==> src/rtl/operand_read_pkg.sv <==
// Shared types and sizing for the operand-fetch sequencer.
package operand_read_pkg;

   localparam int REG_COUNT = 8;
   localparam int REG_IDX_W = 3;

   typedef enum logic [1:0] {
      IDLE   = 2'd0,
      READ_A = 2'd1,
      READ_B = 2'd2,
      DONE   = 2'd3
   } state_t;

endpackage

==> src/rtl/operand_read_reg_mux8.sv <==
// Combinational 8:1 register-file read select.
module reg_mux8
   import operand_read_pkg::*;
#(
   parameter int WIDTH = 16
) (
   input  logic [WIDTH-1:0]     reg0,
   input  logic [WIDTH-1:0]     reg1,
   input  logic [WIDTH-1:0]     reg2,
   input  logic [WIDTH-1:0]     reg3,
   input  logic [WIDTH-1:0]     reg4,
   input  logic [WIDTH-1:0]     reg5,
   input  logic [WIDTH-1:0]     reg6,
   input  logic [WIDTH-1:0]     reg7,
   input  logic [REG_IDX_W-1:0] sel,
   output logic [WIDTH-1:0]     dout
);

   always_comb begin
      dout = reg0;
      case (sel)
         3'd0: dout = reg0;
         3'd1: dout = reg1;
         3'd2: dout = reg2;
         3'd3: dout = reg3;
         3'd4: dout = reg4;
         3'd5: dout = reg5;
         3'd6: dout = reg6;
         3'd7: dout = reg7;
         default: dout = reg0;
      endcase
   end

endmodule

==> src/rtl/operand_read.sv <==
// Operand-fetch sequencer: reads Rn into A, then Rm into B, then pulses done.
// Optional macro READ_FWD_EN: capture write-port data when it targets readnum.
//
// state  | meaning
// IDLE   | waiting for start
// READ_A | readnum = rn, A captured at end of cycle
// READ_B | readnum = rm, B captured at end of cycle
// DONE   | done pulse, A/B valid; start here chains the next fetch
module operand_read
   import operand_read_pkg::*;
#(
   parameter int WIDTH = 16
) (
   input  logic                 clk,
   input  logic                 rst_n,
   input  logic                 start,
   input  logic [REG_IDX_W-1:0] rn,
   input  logic [REG_IDX_W-1:0] rm,
   input  logic                 single,
   input  logic [WIDTH-1:0]     reg0,
   input  logic [WIDTH-1:0]     reg1,
   input  logic [WIDTH-1:0]     reg2,
   input  logic [WIDTH-1:0]     reg3,
   input  logic [WIDTH-1:0]     reg4,
   input  logic [WIDTH-1:0]     reg5,
   input  logic [WIDTH-1:0]     reg6,
   input  logic [WIDTH-1:0]     reg7,
   input  logic                 fwd_write,
   input  logic [REG_IDX_W-1:0] fwd_writenum,
   input  logic [WIDTH-1:0]     fwd_data,
   output logic [REG_IDX_W-1:0] readnum,
   output logic [WIDTH-1:0]     A,
   output logic [WIDTH-1:0]     B,
   output logic                 busy,
   output logic                 done
);

   state_t               state_q, state_d;
   logic [REG_IDX_W-1:0] rm_q;
   logic                 single_q;
   logic                 accept;
   logic [WIDTH-1:0]     mux_data;
   logic [WIDTH-1:0]     cap_data;

   reg_mux8 #(.WIDTH(WIDTH)) u_mux (
      .reg0 (reg0),
      .reg1 (reg1),
      .reg2 (reg2),
      .reg3 (reg3),
      .reg4 (reg4),
      .reg5 (reg5),
      .reg6 (reg6),
      .reg7 (reg7),
      .sel  (readnum),
      .dout (mux_data)
   );

`ifdef READ_FWD_EN
   assign cap_data = (fwd_write && (fwd_writenum == readnum)) ? fwd_data : mux_data;
`else
   // Write port is not observed; the controller keeps reads and writes apart.
   assign cap_data = mux_data;
   logic unused_fwd;
   assign unused_fwd = &{1'b0, fwd_write, fwd_writenum, fwd_data};
`endif

   assign accept = start && ((state_q == IDLE) || (state_q == DONE));

   always_comb begin
      state_d = state_q;
      case (state_q)
         IDLE:    if (start) state_d = READ_A;
         READ_A:  state_d = single_q ? DONE : READ_B;
         READ_B:  state_d = DONE;
         DONE:    state_d = start ? READ_A : IDLE;
         default: state_d = IDLE;
      endcase
   end

   always_ff @(posedge clk or negedge rst_n) begin
      if (!rst_n) begin
         state_q <= IDLE;
      end else begin
         state_q <= state_d;
      end
   end

   // readnum doubles as the latched rn; it moves to rm only when B is needed.
   always_ff @(posedge clk or negedge rst_n) begin
      if (!rst_n) begin
         readnum  <= '0;
         rm_q     <= '0;
         single_q <= 1'b0;
         A        <= '0;
         B        <= '0;
      end else begin
         if (accept) begin
            readnum  <= rn;
            rm_q     <= rm;
            single_q <= single;
         end
         if (state_q == READ_A) begin
            A <= cap_data;
            if (!single_q) readnum <= rm_q;
         end
         if (state_q == READ_B) begin
            B <= cap_data;
         end
      end
   end

   assign busy = (state_q == READ_A) || (state_q == READ_B);
   assign done = (state_q == DONE);

endmodule

==> config.mk <==
export PLATFORM = ihp-sg13g2
export DESIGN_NAME = operand_read
export DESIGN_NICKNAME = d
export VERILOG_FILES = /design/src/rtl/operand_read_pkg.sv /design/src/rtl/operand_read_reg_mux8.sv /design/src/rtl/operand_read.sv
export SDC_FILE = /design/constraint.sdc
export NUM_CORES = 1
export LEC_CHECK = 0
export ABC_CLOCK_PERIOD_IN_PS = 2100
export BUFFER_PORTS_ARGS = -buffer_cell sg13g2_buf_2
export CAP_MARGIN = 20
export CORE_MARGIN = 20
export CORE_UTILIZATION = 45
export CTS_CLUSTER_DIAMETER = 30
export DETAILED_ROUTE_END_ITERATION = 10
export MAX_ROUTING_LAYER = Metal4
export PLACE_DENSITY_LB_ADDON = 0.2
export SYNTH_ARGS = -nofsm -noshare
export SYNTH_HDL_FRONTEND = slang
export SYNTH_HIERARCHICAL = 1
export SYNTH_SLANG_ARGS = --single-unit
==> constraint.sdc <==
create_clock -name clk -period 2.1 [get_ports clk]
set_clock_uncertainty 0.05 [all_clocks]
set_input_delay 0.42 -clock clk [delete_from_list [all_inputs] [get_ports clk]]
set_output_delay 0.42 -clock clk [all_outputs]
set_load 0.005 [all_outputs]
==> ihp-sg13g2_excerpts/config.mk <==
# From ihp-sg13g2/config.mk (excerpt)
# A value set with ?= is a default, which the design's own settings replace.
export DONT_USE_CELLS += \
sg13g2_lgcp_1 \
sg13g2_sighold \
sg13g2_slgcp_1 \
sg13g2_dfrbp_2
export MIN_ROUTING_LAYER    ?= Metal2
export MAX_ROUTING_LAYER    ?= Metal5
==> ihp-sg13g2_excerpts/tech.lef <==
# From ihp-sg13g2/lef/sg13g2_tech.lef (excerpt)
LAYER Metal2
  TYPE ROUTING ;
  DIRECTION VERTICAL ;
  PITCH 0.48 ;
  WIDTH 0.20 ;
END Metal2
LAYER Metal3
  TYPE ROUTING ;
  DIRECTION HORIZONTAL ;
  PITCH 0.42 ;
  WIDTH 0.20 ;
END Metal3
LAYER Metal4
  TYPE ROUTING ;
  DIRECTION VERTICAL ;
  PITCH 0.48 ;
  WIDTH 0.20 ;
END Metal4
LAYER Metal5
  TYPE ROUTING ;
  DIRECTION HORIZONTAL ;
  PITCH 0.42 ;
  WIDTH 0.20 ;
END Metal5
# From ihp-sg13g2/lef/sg13g2_stdcell.lef (excerpt)
SITE CoreSite
  CLASS CORE ;
  SIZE 0.48 BY 3.78 ;
END CoreSite
==> ihp-sg13g2_excerpts/setRC.tcl <==
# From ihp-sg13g2/setRC.tcl (excerpt)
# kohm/um and pF/um, for estimates until the routed wires are extracted.
set_layer_rc -layer Metal2 -resistance 2.53519E-03 -capacitance 1.69121E-04
set_layer_rc -layer Metal3 -resistance 1.54329E-03 -capacitance 1.82832E-04
set_layer_rc -layer Metal4 -resistance 6.31424E-04 -capacitance 1.66454E-04
set_layer_rc -layer Metal5 -resistance 6.84051E-04 -capacitance 8.57431E-05
set_wire_rc -signal -resistance 2.07259E-03 -capacitance 1.73072E-04
set_wire_rc -clock -resistance 2.48603E-03 -capacitance 1.44812E-04
==> ihp-sg13g2_excerpts/cells.lib <==
/* An excerpt, not the whole library; the values are those that the flow read. Cells: for some kinds
   of gate, the type with the most total area after synthesis of the first run. Some cells of the
   worst setup path after synthesis of the first run are included. Some of that path's arcs have
   their delay table, with only the index points near the path's slews and loads. The other tables
   are samples, cut to their first index points. Other cells, attributes and tables are omitted. */
/* ihp-sg13g2/lib/sg13g2_stdcell_typ_1p20V_25C.lib */
library (sg13g2_stdcell_typ_1p20V_25C) {
  delay_model : table_lookup;
  capacitive_load_unit (1,pf);
  leakage_power_unit : "1pW";
  time_unit : "1ns";
  voltage_unit : "1V";
  nom_temperature : 25;
  nom_voltage : 1.2;
  operating_conditions (sg13g2_stdcell_typ_1p20V_25C) {
    process : 1;
    temperature : 25;
    voltage : 1.2;
  }
  lu_table_template (TIMING_DELAY_7x7ds1) {
    variable_1 : input_net_transition;
    variable_2 : total_output_net_capacitance;
  }
  power_lut_template (passive_POWER_7x1ds1) {
    variable_1 : input_transition_time;
  }
  cell (sg13g2_a22oi_1) {
    area : 10.8486;
    cell_leakage_power : 138.865;
    pin (Y) {
      direction : "output";
      function : "!((A1*A2)+(B1*B2))";
    }
    pin (A1) {
      direction : "input";
      capacitance : 0.00310361;
    }
    pin (A2) {
      direction : "input";
      capacitance : 0.00309569;
    }
    pin (B1) {
      direction : "input";
      capacitance : 0.00303787;
    }
    pin (B2) {
      direction : "input";
      capacitance : 0.00301539;
    }
  }
  cell (sg13g2_buf_16) {
    area : 45.36;
    pin (X) {
      direction : "output";
      function : "A";
      timing () {
        related_pin : "A";
        timing_sense : positive_unate;
        timing_type : combinational;
        cell_rise (TIMING_DELAY_7x7ds1) {
          index_1 ("0.0966, 0.174, 0.3294");
          index_2 ("0.001, 0.3744");
          values ( \
            "0.09361, 0.168776", \
            "0.118026, 0.195208", \
            "0.153532, 0.234971" \
          );
        }
      }
    }
    pin (A) {
      direction : "input";
      capacitance : 0.0170499;
    }
  }
  cell (sg13g2_buf_4) {
    area : 14.5152;
    cell_leakage_power : 337.354;
    pin (X) {
      direction : "output";
      function : "A";
      timing () {
        related_pin : "A";
        timing_sense : positive_unate;
        timing_type : combinational;
        cell_rise (TIMING_DELAY_7x7ds1) {
          index_1 ("0.0186, 0.0966");
          index_2 ("0.001, 0.0936");
          values ( \
            "0.0708627, 0.146472", \
            "0.112562, 0.189354" \
          );
        }
      }
    }
    pin (A) {
      direction : "input";
      capacitance : 0.00370215;
    }
  }
  cell (sg13g2_dfrbpq_1) {
    area : 48.9888;
    cell_leakage_power : 510.516;
    pin (Q) {
      direction : "output";
      function : "IQ";
      timing () {
        related_pin : "CLK";
        timing_sense : non_unate;
        timing_type : rising_edge;
        cell_rise (TIMING_DELAY_7x7ds1) {
          index_1 ("0.0186, 0.0966, 0.174");
          index_2 ("0.0234, 0.039");
          values ( \
            "0.221556, 0.264872", \
            "0.259702, 0.303134", \
            "0.28525, 0.328671" \
          );
        }
      }
    }
    pin (CLK) {
      direction : "input";
      capacitance : 0.00276968;
      internal_power () {
        rise_power (passive_POWER_7x1ds1) {
          index_1 ("0.0186, 0.0966, 0.174");
          values ( \
            "0.0110468, 0.0106605, 0.0106869" \
          );
        }
      }
    }
    pin (D) {
      direction : "input";
      capacitance : 0.00141962;
    }
    pin (RESET_B) {
      direction : "input";
      capacitance : 0.00508666;
    }
    ff (IQ,IQN) {
      clear : "RESET_B'";
      clocked_on : "CLK";
      next_state : "D";
    }
  }
  cell (sg13g2_mux2_1) {
    area : 18.144;
    cell_leakage_power : 246.339;
    pin (X) {
      direction : "output";
      function : "(!S*A0)+(S*A1)";
      timing () {
        related_pin : "A0";
        timing_sense : positive_unate;
        timing_type : combinational;
        cell_fall (TIMING_DELAY_7x7ds1) {
          index_1 ("0.0186, 0.0966, 0.174");
          index_2 ("0.001, 0.0234");
          values ( \
            "0.0971854, 0.171616", \
            "0.128783, 0.204304", \
            "0.152721, 0.23051" \
          );
        }
      }
    }
    pin (A0) {
      direction : "input";
      capacitance : 0.00278055;
    }
    pin (A1) {
      direction : "input";
      capacitance : 0.00288461;
    }
    pin (S) {
      direction : "input";
      capacitance : 0.00505031;
    }
  }
  cell (sg13g2_nand2_1) {
    area : 7.2576;
    pin (Y) {
      direction : "output";
      function : "!(A*B)";
      timing () {
        related_pin : "B";
        timing_sense : negative_unate;
        timing_type : combinational;
        cell_rise (TIMING_DELAY_7x7ds1) {
          index_1 ("0.0186, 0.0966");
          index_2 ("0.001, 0.0234, 0.039");
          values ( \
            "0.0264791, 0.090237, 0.133536", \
            "0.0522366, 0.133473, 0.178013" \
          );
        }
      }
    }
    pin (A) {
      direction : "input";
      capacitance : 0.00288593;
    }
    pin (B) {
      direction : "input";
      capacitance : 0.00297812;
    }
  }
  cell (sg13g2_nand4_1) {
    area : 10.8864;
    pin (Y) {
      direction : "output";
      function : "!(A*B*C*D)";
      timing () {
        related_pin : "D";
        timing_sense : negative_unate;
        timing_type : combinational;
        cell_fall (TIMING_DELAY_7x7ds1) {
          index_1 ("0.0186, 0.0966, 0.174");
          index_2 ("0.001, 0.0234");
          values ( \
            "0.0829563, 0.26089", \
            "0.108794, 0.289985", \
            "0.1265, 0.313436" \
          );
        }
      }
    }
    pin (A) {
      direction : "input";
      capacitance : 0.00287103;
    }
    pin (B) {
      direction : "input";
      capacitance : 0.00301034;
    }
    pin (C) {
      direction : "input";
      capacitance : 0.00302907;
    }
    pin (D) {
      direction : "input";
      capacitance : 0.00299934;
    }
  }
  cell (sg13g2_o21ai_1) {
    area : 9.072;
    cell_leakage_power : 126.64;
    pin (Y) {
      direction : "output";
      function : "!((A1+A2)*B1)";
    }
    pin (A1) {
      direction : "input";
      capacitance : 0.00337155;
    }
    pin (A2) {
      direction : "input";
      capacitance : 0.0033406;
    }
    pin (B1) {
      direction : "input";
      capacitance : 0.00320963;
    }
  }
}
## Use of the excerpt's cells after synthesis of the first run

Instances and area:

| library cell | count | area (sq um) |
|---|---|---|
| dfrbpq_1 | 41 | 2008.5 |
| mux2_1 | 65 | 1179.4 |
| a22oi_1 | 20 | 217.0 |
| o21ai_1 | 14 | 127.0 |
| buf_4 | 6 | 87.1 |
| nand2_1 | 11 | 79.8 |
| buf_16 | 1 | 45.4 |
| nand4_1 | 2 | 21.8 |
| types not in the excerpt (18) | 70 | 1041.5 |
| all cells | 230 | 4807.4 |

## Slew, load and delay along the worst setup path after synthesis of the first run

No wires, ideal clock.

| start of the path | value |
|---|---|
| kind | register -> register |
| clock arrival at the launching flip-flop | 0.0000 ns |

Arcs:

| library cell | pins | edges | input transition (ns) | output load (pF) | cell delay (ns) |
|---|---|---|---|---|---|
| dfrbpq_1 | CLK->Q | rise->rise | 0.0000 | 0.0256 | 0.2187 |
| buf_16 | A->X | rise->rise | 0.1121 | 0.0467 | 0.1077 |
| buf_4 | A->X | rise->rise | 0.0297 | 0.0526 | 0.1190 |
| mux2_1 | S->X | rise->fall | 0.0683 | 0.0029 | 0.1654 |
| nand2_1 | B->Y | fall->rise | 0.0344 | 0.0031 | 0.0381 |
| nand4_1 | D->Y | rise->fall | 0.0293 | 0.0056 | 0.1230 |
| mux2_1 | A0->X | fall->fall | 0.0998 | 0.0014 | 0.1312 |

| at the end point | value |
|---|---|
| arrival | 0.9031 ns |
| required time | 1.9277 ns |
| path slack | 1.0247 ns |

==> parameters.txt, run 1 <==
Parameter                              Value

Clock network
  Resize count post-CTS    0
  Clock Tree Buf Depth    2
  Number of hold buffers added after cts    0
  Worst-path clk slew    approximately 0.04 ns
  Htree depth    3
  Worst-Skew Late Latency    0.23 ns
  Buffers inserted during post-CTS setup optimization    0
  Clock net sink count    41
  Total clock buffers created by CTS    9
  Root buffer cell    buf_4
  Clock tree from TritonCTS    done

Die
  Num tapcells    0
  DIE AREA    between 0.02 and 0.025 sq mm
  Io pins    195
  Number of placement rows    26
  Die span in x    ~140 microns
  Core Area    ~0.010 sq mm
  Die Span Y    143 microns
  Starting density of the core    0.474

Timing
  Normalized max-slew margin    0.888
  Final critical path time including I/O delays and setup    ~1.5 ns
  Setup repair after global routing missed its margin    no
  Max-fanout violation count    0
  Max-slew violation count    0
  Transition time at the pin with the least slew margin    0.281 ns
  Maximum frequency from static timing analysis    0.666 GHz
  Period utilization    0.715
  Hold violation count in the final report    0
  Setup-violating endpoint count in the final report    0
  Total negative setup slack    0 ns

Detailed routing
  Mean number of vias per cell    5.66
  Drt initial violations    79
  Remaining routing DRC violations    0
  Length of routed Metal4 wiring    369 microns
  Count of antenna-violating nets left after detailed routing    0
  Wirelength, routed    13900 microns
  Detail Route Metal3 WL    6230 microns
  Top Metal Used    Metal4
  WL Metal2    between 7000 and 8000 microns
  Routed wire per std cell    32.1 microns
  Number of optimization iterations in the first detailed-route pass    4
  Routed via count    approximately 2500

Yosys
  Commonest register cell after synthesis    dfrbpq_1
  List of most frequent post-synthesis cells    mux2_1, dfrbpq_1, a22oi_1
  Cell type contributing the most total cell area after synthesis    dfrbpq_1
  Number of standard cells after synthesis    230
  Syn avg cell area    roughly 21 sq um
  Register area share after synthesis    0.418
  Count leader, synth    mux2_1
  Netlist area before placement    0.00481 sq mm
  Synth Net Count    388
  YS warnings    4
  Top post-synthesis cells by area    dfrbpq_1, mux2_1, mux4_1
  Number of synthesized register bits    41
  Area share of the largest cell type after synthesis    0.418
  Number of distinct library cells after synthesis    26

Power
  Static leakage    266 nW
  Peak VDD IR    6.60 mV
  Power density relative to cell area    663 mW/mm^2

Layout
  Layout overhead on the synthesized area    36.0%
  Post-route standard cell area excluding fillers    0.00654 sq mm
  Number of cells in the finished layout apart from fillers    434
  Share of post-route cells with drive strength above 1    0.438
  Antenna cells    0
  Fin nets    587

Critical path
  Biggest fanout along the worst timing path    7
  Category of the worst setup path launch point    flop
  Crit end category    output pin
  Crit-path max cell delay    roughly 0.28 ns
  Critical-path top delay cell    xnor2_1
  Worst endpoint required time    between 1.5 and 2 ns
  Cell-by-cell trace of the critical path    xnor2_1, inv_1, buf_2
  Critical path arrival    between 1 and 1.5 ns
  Type of the setup path with the least slack    reg -> out

Run
  Count of maximum capacitance violations    0

Placement
  I/O Buffers    174
  Area post-placement    between 0.006 and 0.007 sq mm
  Half-perimeter wire length after detailed placement    12000 microns
  Number of placed instances, taps included    between 400 and 500
  Final GP Congestion    0.724

Global route
  Wire length of the first global-routing pass    19700 microns
  Overall routing resource usage    0.126
  Number of global-route vias before repair    approximately 2600
  Largest net degree at the start of global routing    9
  Antenna violations before repair    0
  Global route overflow    0

Status
  Status    finished, final reports clean

Min path
  Path class of the lowest-slack min-delay path    reg -> reg
## per-layer routing
metal   GRT usage  vias to the layer above
Metal5          -                        -
Metal4    0.00299                        0
Metal3      0.141                       46
Metal2      0.230                     1093
Metal1          -                     1318
## state kept, by name, indices dropped and copies added (netlist names)
register	count
rm_q	3
state_q	2
B	16
readnum	3
A	16
single_q	1
## report_power, final
group / internal, mW / total (mW) / switching (mW)
combinational: 1.26 / 2.17 / 0.910
sequential: 1.63 / 1.81 / 0.173
clock: 0.168 / 0.359 / 0.191
## critical path: cells and delay by family (launching register included)
kind | cells | cell delay [ns]
XOR/XNOR | 1 | 0.28
buffers and inverters | 2 | 0.28
flip-flops | 1 | 0.25
## cell usage in the layout, fill, tap and decap left out, drive strengths merged
master and instances:
a21oi 4, a221oi 6, a22oi 20, and2 8, buf 212, dfrbpq 41
inv 12, mux2 65, mux4 12, nand2 12, nand2b 4, nand3 1
nand3b 2, nand4 2, nor2 4, nor2b 6, nor3 3, o21ai 14
or2 5, xnor2 1
## path summary, 6_finish.rpt
kind                            start    endpoint  slack (ns)  depth (start not counted)
hold reg to reg                  A[8]        A[8]        0.27                          1
setup reg to reg           readnum[2]       A[15]        0.64                          6
max in group asynchronous       rst_n        A[8]        1.14                          3
setup / recovery           state_q[1]        busy        0.60                          3
min in group asynchronous       rst_n  state_q[1]        0.32                          1
hold / removal                   A[8]        A[8]        0.27                          1
## area by class of cell
class / count / area [sq um]
Inverter: 5 / 27.2
Multi-Input combinational cell: 169 / 2540
Timing Repair Buffer: 203 / 1790
Clock buffer: 9 / 131
Sequential cell: 41 / 2010
Clock inverter: 7 / 38.1
Fill cell: 542 / 3600
## cells by family (layout without fill, tap and decap cells)
kind of cell	after synthesis	count (layout)	synth area share
DFF	41	41	0.418
and+or+nand+nor	47	47	0.0879
buffers and inverters	20	224	0.0536
xor gates and xnor gates	1	1	0.00302
AOI/OAI and AO/OA	44	44	0.0972
muxes	77	77	0.340
## through the flow
step           utilization  hold WS, ns  setup slack [ns]  total power [mW]
2_1_floorplan            -        0.244              1.02              3.38
3_3_place_gp         0.628        0.258             0.654              3.97
3_5_place_dp         0.628        0.259             0.651              4.01
4_1_cts              0.645        0.272             0.588              4.38
5_1_grt              0.645        0.277             0.507              4.60
6_report             0.645        0.268             0.598              4.33
Note: power is estimated with default switching activity, not from simulation.
==> run 2, diff against run 1 <==
- ABC_CLOCK_PERIOD_IN_PS: 2100 -> 1250
- CORE_UTILIZATION: 45 -> 41
- clock period: 2.1 -> 1.25 ns (I/O delays scaled with it)
==> run 2 against run 1 <==
  * Final area is 2.1% higher
  * Critical path depth is 3 higher
  * Flip-flop and latch count stayed put
  * Combinational power is 78% higher
  * Via count is 1.9% higher
  * First-iteration DRC count is 90% higher
  * Global-route usage is 0.47 points lower
  * Sequential power is 67% higher
  * Routed wire length is 4.2% higher
  * Hold slack worse by 0.11 ns
  * Critical path type is now reg -> reg
  * Register-to-register slack worse by 0.60 ns
  * Highest routed layer unchanged
==> parameters.txt, run 2 (synthesis gave the netlist of run 1 again) <==
Parameter                              Value

Critical path
  Cell-by-cell trace of the critical path    buf_4, buf_1, mux2_1, a22oi_1, nand3_1, mux2_1
  Reg-to-Reg Start    readnum[2]
  Setup slack, reg-to-reg    0.04 ns (-0.60 ns)
  Critical path arrival    1.27 ns (+0.24 ns)
  Crit end category    flop
  Worst endpoint required time    1.31 ns (-0.32 ns)
  Critical-path top delay cell    dfrbpq_1
  Crit-path max cell delay    0.23 ns (-0.05 ns)
  Count of cells along the worst register-to-register path    6 (unchanged)
  Category of the worst setup path launch point    flop
  Type of the setup path with the least slack    reg -> reg
  Worst reg2reg path endpoint    A[15]
  Biggest fanout along the worst timing path    7 (unchanged)
  Cell seen most often among critical-path stages    mux2_1

Global route
  Number of global-route vias before repair    2749 (+4.3%)
  Largest net degree at the start of global routing    9 (unchanged)
  Overall routing resource usage    0.122 (-0.00470)
  Global route overflow    0 (unchanged)
  Wire length of the first global-routing pass    20600 microns (+4.5%)
  Antenna violations before repair    0 (unchanged)

Detailed routing
  Routed via count    2504 (+1.9%)
  Drt initial violations    150 (+90%)
  Count of antenna-violating nets left after detailed routing    0 (unchanged)
  Wirelength, routed    14500 microns (+4.2%)
  Mean number of vias per cell    5.64 (-0.38%)
  Routed wire per std cell    32.7 microns (+1.9%)
  Remaining routing DRC violations    0 (unchanged)
  Number of optimization iterations in the first detailed-route pass    4 (unchanged)

Clock network
  Clock tree from TritonCTS    done
  Htree depth    3 (unchanged)
  Worst-Skew Late Latency    0.23 ns (about the same)
  Clock Tree Buf Depth    2 (unchanged)
  Total clock buffers created by CTS    9 (unchanged)
  Worst-path clk slew    0.05 ns (about the same)
  Clock net sink count    41 (unchanged)
  Root buffer cell    buf_4

Timing
  Setup repair after global routing missed its margin    no
  Max-fanout violation count    0 (unchanged)
  Period utilization    0.964
  Transition time at the pin with the least slew margin    0.257 ns (-0.0243 ns)
  Setup-violating endpoint count in the final report    0 (unchanged)
  Max-slew violation count    0 (unchanged)
  Maximum frequency from static timing analysis    0.829 GHz
  Normalized max-slew margin    0.897 (+0.00967)
  Hold WS    0.158 ns (-0.110 ns)
  Hold violation count in the final report    0 (unchanged)
  Final critical path time including I/O delays and setup    1.21 ns

Placement
  Area post-placement    0.00645 sq mm (+1.3%)
  Half-perimeter wire length after detailed placement    12300 microns (+3.0%)
  I/O Buffers    174 (unchanged)
  Final GP Congestion    0.757 (+4.6%)
  Number of placed instances, taps included    423 (+1.2%)

Layout
  Area taken by flip-flops and latches    0.00201 sq mm (+0.18%)
  Post-route standard cell area excluding fillers    0.00668 sq mm (+2.1%)
  Fin nets    597 (+1.7%)
  Fillcell total    581 (+7.2%)
  Area taken by multi-input logic gates    0.00254 sq mm (unchanged)
  Antenna cells    0 (unchanged)
  Registers with the most flip-flops    A: 16 flops, B: 16 flops
  Leading cell type in the layout, fill and taps excluded    buf_2
  Final Core Density    0.606 (-0.0391)
  Number of cells in the finished layout apart from fillers    444 (+2.3%)
  Leading cell types in the layout, fill and taps excluded    buf_2, mux2_1, dfrbpq_1
  Share of post-route cells with drive strength above 1    0.462 (+0.0239)
  Layout overhead on the synthesized area    38.9%

Die
  Number of placement rows    27 (+3.8%)
  Die Span Y    148 microns (+3.4%)
  DIE AREA    0.0220 sq mm (+7.0%)
  Io pins    195 (unchanged)
  Die span in x    148 microns (+3.4%)
  Starting density of the core    0.436 (-0.0378)
  Core Area    0.0110 sq mm (+8.7%)
  Num tapcells    0 (unchanged)

Min path
  Depth of the worst hold-timing path    2 (+1)
  Path class of the lowest-slack min-delay path    in -> reg
  Source of the worst hold timing path    rm[2]
  Endpoint with the worst hold slack    rm_q[2]

Power
  Static leakage    319 nW (+20%)
  Peak VDD IR    10.6 mV (+60%)
  Power density relative to cell area    1120 mW/mm^2 (+70%)
  Overall power consumption    7.50 mW (+73%)

Run
  Count of maximum capacitance violations    0 (unchanged)

Status
  Status    finished, final reports clean
-- run 2: cell types whose count changed in the layout (fill, tap and decap cells not counted) --
cell,before,now
buf_2,177,185
dfrbpq_2,0,2
buf_8,0,1
buf_1,26,23
dfrbpq_1,41,39
buf_4,9,13
-- run 2: metal layers --
metal,wire [microns],GRT usage
Metal4,185,0
Metal5,0,-
Metal2,7320,0.210
Metal3,7030,0.147
-- run 2: final cells by class --
type | count | area share
Sequential cell | 41 | 0.301
Multi-Input combinational cell | 169 | 0.381
Inverter | 5 | 0.00408
Timing Repair Buffer | 213 | 0.289
Clock buffer | 9 | 0.0196
Clock inverter | 7 | 0.00571
-- run 2: power breakdown --
group | total (mW) | switching (mW) | internal [mW]
Clock | 0.614 | 0.332 | 0.282
Sequential | 3.03 | 0.279 | 2.75
Combinational | 3.86 | 1.60 | 2.26
Total | 7.50 | 2.21 | 5.29
-- run 2: timing repair --
| item | CTS | global route |
|---|---|---|
| hold endpoints to repair | 0 | 0 |
| gates resized for setup | 0 | 7 |
| setup buffers | 3 | 2 |
| hold buffers | 0 | 0 |
| pin swaps | 1 | 1 |
| endpoints found under the setup margin | 7 | 23 |
-- run 2: metrics by stage --
| step | TNS (ns) | setup slack (ns) |
|---|---|---|
| final | 0 | 0.0444 |
| after global routing | 0 | 0.00232 |
| after floorplan | 0 | 0.175 |
| after CTS | 0 | 0.0158 |
| after detailed placement | -0.0458 | -0.0193 |
| after global placement | 0 | 0.0316 |
-- run 2: worst max-delay path by stage --
stage                from  cells after the start  slack [ns]     to
2_1_floorplan  readnum[2]                      6        0.17   B[6]
3_3_place_gp   readnum[2]                      7        0.03   A[8]
3_5_place_dp   readnum[2]                      6       -0.02   B[4]
4_1_cts        readnum[2]                      6        0.02   A[6]
5_1_grt        state_q[1]                      3       0.002   busy
6_report       readnum[2]                      6        0.04  A[15]
-- run 2: worst max-delay path, delay by kind of cell (launching register included) --
family / cells / cell delay [ns]
flops: 1 / 0.23
compound gates: 1 / 0.10
simple gates: 1 / 0.13
buf+inv: 2 / 0.25
mux: 2 / 0.34
==> run 3, diff against run 2 <==
- ABC_CLOCK_PERIOD_IN_PS: 1250 -> 1300
- CORE_UTILIZATION: 41 -> 45
- clock period: 1.25 -> 1.3 ns (I/O delays scaled with it)
==> run 3 against run 2 <==
  * Routed wire length fell by 2.9%
  * Sequential power fell by 4%
  * Hold slack improved by 0.019 ns
  * Critical endpoint is now B[11]
==> parameters.txt, run 3 (synthesis gave the netlist of run 1 again) <==
Parameter                              Value

Detailed routing
  Routed via count    2522 (+0.72%)
  Drt initial violations    91 (-39%)
  Wirelength, routed    14100 microns (-2.9%)
  Mean number of vias per cell    5.74 (+1.9%)
  Routed wire per std cell    32.2 microns (-1.8%)
  Count of antenna-violating nets left after detailed routing    0 (unchanged)
  Number of optimization iterations in the first detailed-route pass    4 (unchanged)
  Remaining routing DRC violations    0 (unchanged)

Power
  Portion of total power attributed to combinational logic    0.512 (-0.003)
  Clock group share of total power    0.080 (-0.002)
  Internal power    5.02 mW (-5.1%)
  Power density relative to cell area    1070 mW/mm^2 (-4.4%)
  Fraction of power spent switching nets    0.293 (-0.00150)
  Static leakage    264 nW (-17%)
  Peak VDD IR    12.4 mV (+17%)
  Reg power frac    0.408 (+0.004)
  Net switching power figure    2.08 mW (-5.8%)

Layout
  Antenna cells    0 (unchanged)
  Final Core Density    0.652 (+0.0463)
  Leading cell type in the layout, fill and taps excluded    buf_2
  Share of post-route cells with drive strength above 1    0.453 (-0.00841)
  Fillcell total    533 (-8.3%)
  Registers with the most flip-flops    A: 16 flops, B: 16 flops
  Layout overhead on the synthesized area    37.5%
  Leading cell types in the layout, fill and taps excluded    buf_2, mux2_1, dfrbpq_1
  Fin nets    592 (-0.84%)

Clock network
  Total clock buffers created by CTS    9 (unchanged)
  Worst-path clk slew    0.05 ns (about the same)
  Clock Tree Buf Depth    2 (unchanged)
  Clock net sink count    41 (unchanged)
  Worst-Skew Late Latency    0.22 ns (about the same)
  Resize count post-CTS    0 (unchanged)
  Buffers inserted during post-CTS setup optimization    0 (-3)
  Clock tree from TritonCTS    done
  Number of hold buffers added after cts    0 (unchanged)
  Root buffer cell    buf_4
  Htree depth    3 (unchanged)

Placement
  Final GP Congestion    0.718 (-5.2%)
  I/O Buffers    174 (unchanged)
  Half-perimeter wire length after detailed placement    12200 microns (-1.3%)

Min path
  Path class of the lowest-slack min-delay path    in -> reg

Die
  Core Area    0.0101 sq mm (-8.0%)
  Io pins    195 (unchanged)
  DIE AREA    0.0206 sq mm (-6.5%)
  Starting density of the core    0.474 (+0.0378)
  Die span in x    143 microns (-3.3%)
  Die Span Y    143 microns (-3.3%)
  Number of placement rows    26 (-3.7%)
  Num tapcells    0 (unchanged)

Global route
  Antenna violations before repair    0 (unchanged)
  Number of global-route vias before repair    2782 (+1.2%)
  Wire length of the first global-routing pass    20000 microns (-2.5%)
  Overall routing resource usage    0.128 (+0.00644)
  Global route overflow    0 (unchanged)
  Largest net degree at the start of global routing    9 (unchanged)

Critical path
  Worst endpoint required time    1.36 ns (+0.05 ns)
  Biggest fanout along the worst timing path    8 (+1)
  Type of the setup path with the least slack    reg -> reg
  Category of the worst setup path launch point    flop
  Critical path arrival    1.29 ns (+0.02 ns)
  Crit end category    flop

Timing
  Total negative setup slack    0 ns (unchanged)
  Normalized max-slew margin    0.900 (+0.00293)
  Max-slew violation count    0 (unchanged)
  Final critical path time including I/O delays and setup    1.23 ns (+0.0233 ns)
  Hold WS    0.177 ns (+0.0190 ns)
  Max-fanout violation count    0 (unchanged)
  Hold violation count in the final report    0 (unchanged)
  Period utilization    0.945 (-0.0192)
  Setup repair after global routing missed its margin    no
  Maximum frequency from static timing analysis    0.814 GHz (-1.9%)
  Transition time at the pin with the least slew margin    0.250 ns (-0.00735 ns)
  Setup-violating endpoint count in the final report    0 (unchanged)

Status
  Status    finished, final reports clean

Run
  Count of maximum capacitance violations    0 (unchanged)
[run 3: layout make-up]
cell class              count  area [sq um]  area share
multi-input cells         169          2540       0.384
inverters                   5          27.2     0.00412
clock buffers               9           131      0.0198
repair buffers            208          1870       0.282
flip-flops and latches     41          2010       0.304
clock inverters             7          38.1     0.00576
[run 3: worst max-delay path, stage by stage (launching register included)]
cell,delay (ns)
dfrbpq_1,0.26
buf_1,0.26
mux4_1,0.30
mux2_1,0.14
mux2_1,0.12
[run 3: path summary, 6_finish.rpt]
path	start	endpoint	slack (ns)	cells past startpoint
worst max-delay path	readnum[1]	B[11]	0.07	4
worst min-delay path	rm[1]	rm_q[1]	0.18	2
worst max register to register	readnum[1]	B[11]	0.07	4
worst min register to register	A[11]	A[11]	0.27	1
max in group asynchronous	rst_n	A[11]	0.62	3
min in group asynchronous	rst_n	B[3]	0.23	1
[run 3: routing by layer]
layer / vias to the layer above / wire (microns) / track usage
Metal1: 1328 / - / -
Metal2: 1158 / 7550 / 0.230
Metal3: 36 / 6280 / 0.145
Metal4: 0 / 288 / 0.00368
Metal5: - / 0 / -
[run 3: power groups by stage]
stage | logic, mW | clock network, mW | registers (mW)
floorplan | 2.58 | 0 | 2.89
global placement | 3.60 | 0 | 2.90
detailed placement | 3.65 | 0 | 2.92
CTS | 3.66 | 0.582 | 2.91
global route | 3.92 | 0.626 | 2.95
finish | 3.63 | 0.570 | 2.90
[run 3: stage by stage]
stage	setup WS, ns	instances	area [sq um]	power [mW]
detailed placement	0.0785	423	6440	6.58
finish	0.0711	439	6610	7.10
CTS	0.0755	439	6610	7.15
global route	0.00568	439	6610	7.50
floorplan	0.225	230	4810	5.47
global placement	0.108	423	6440	6.50
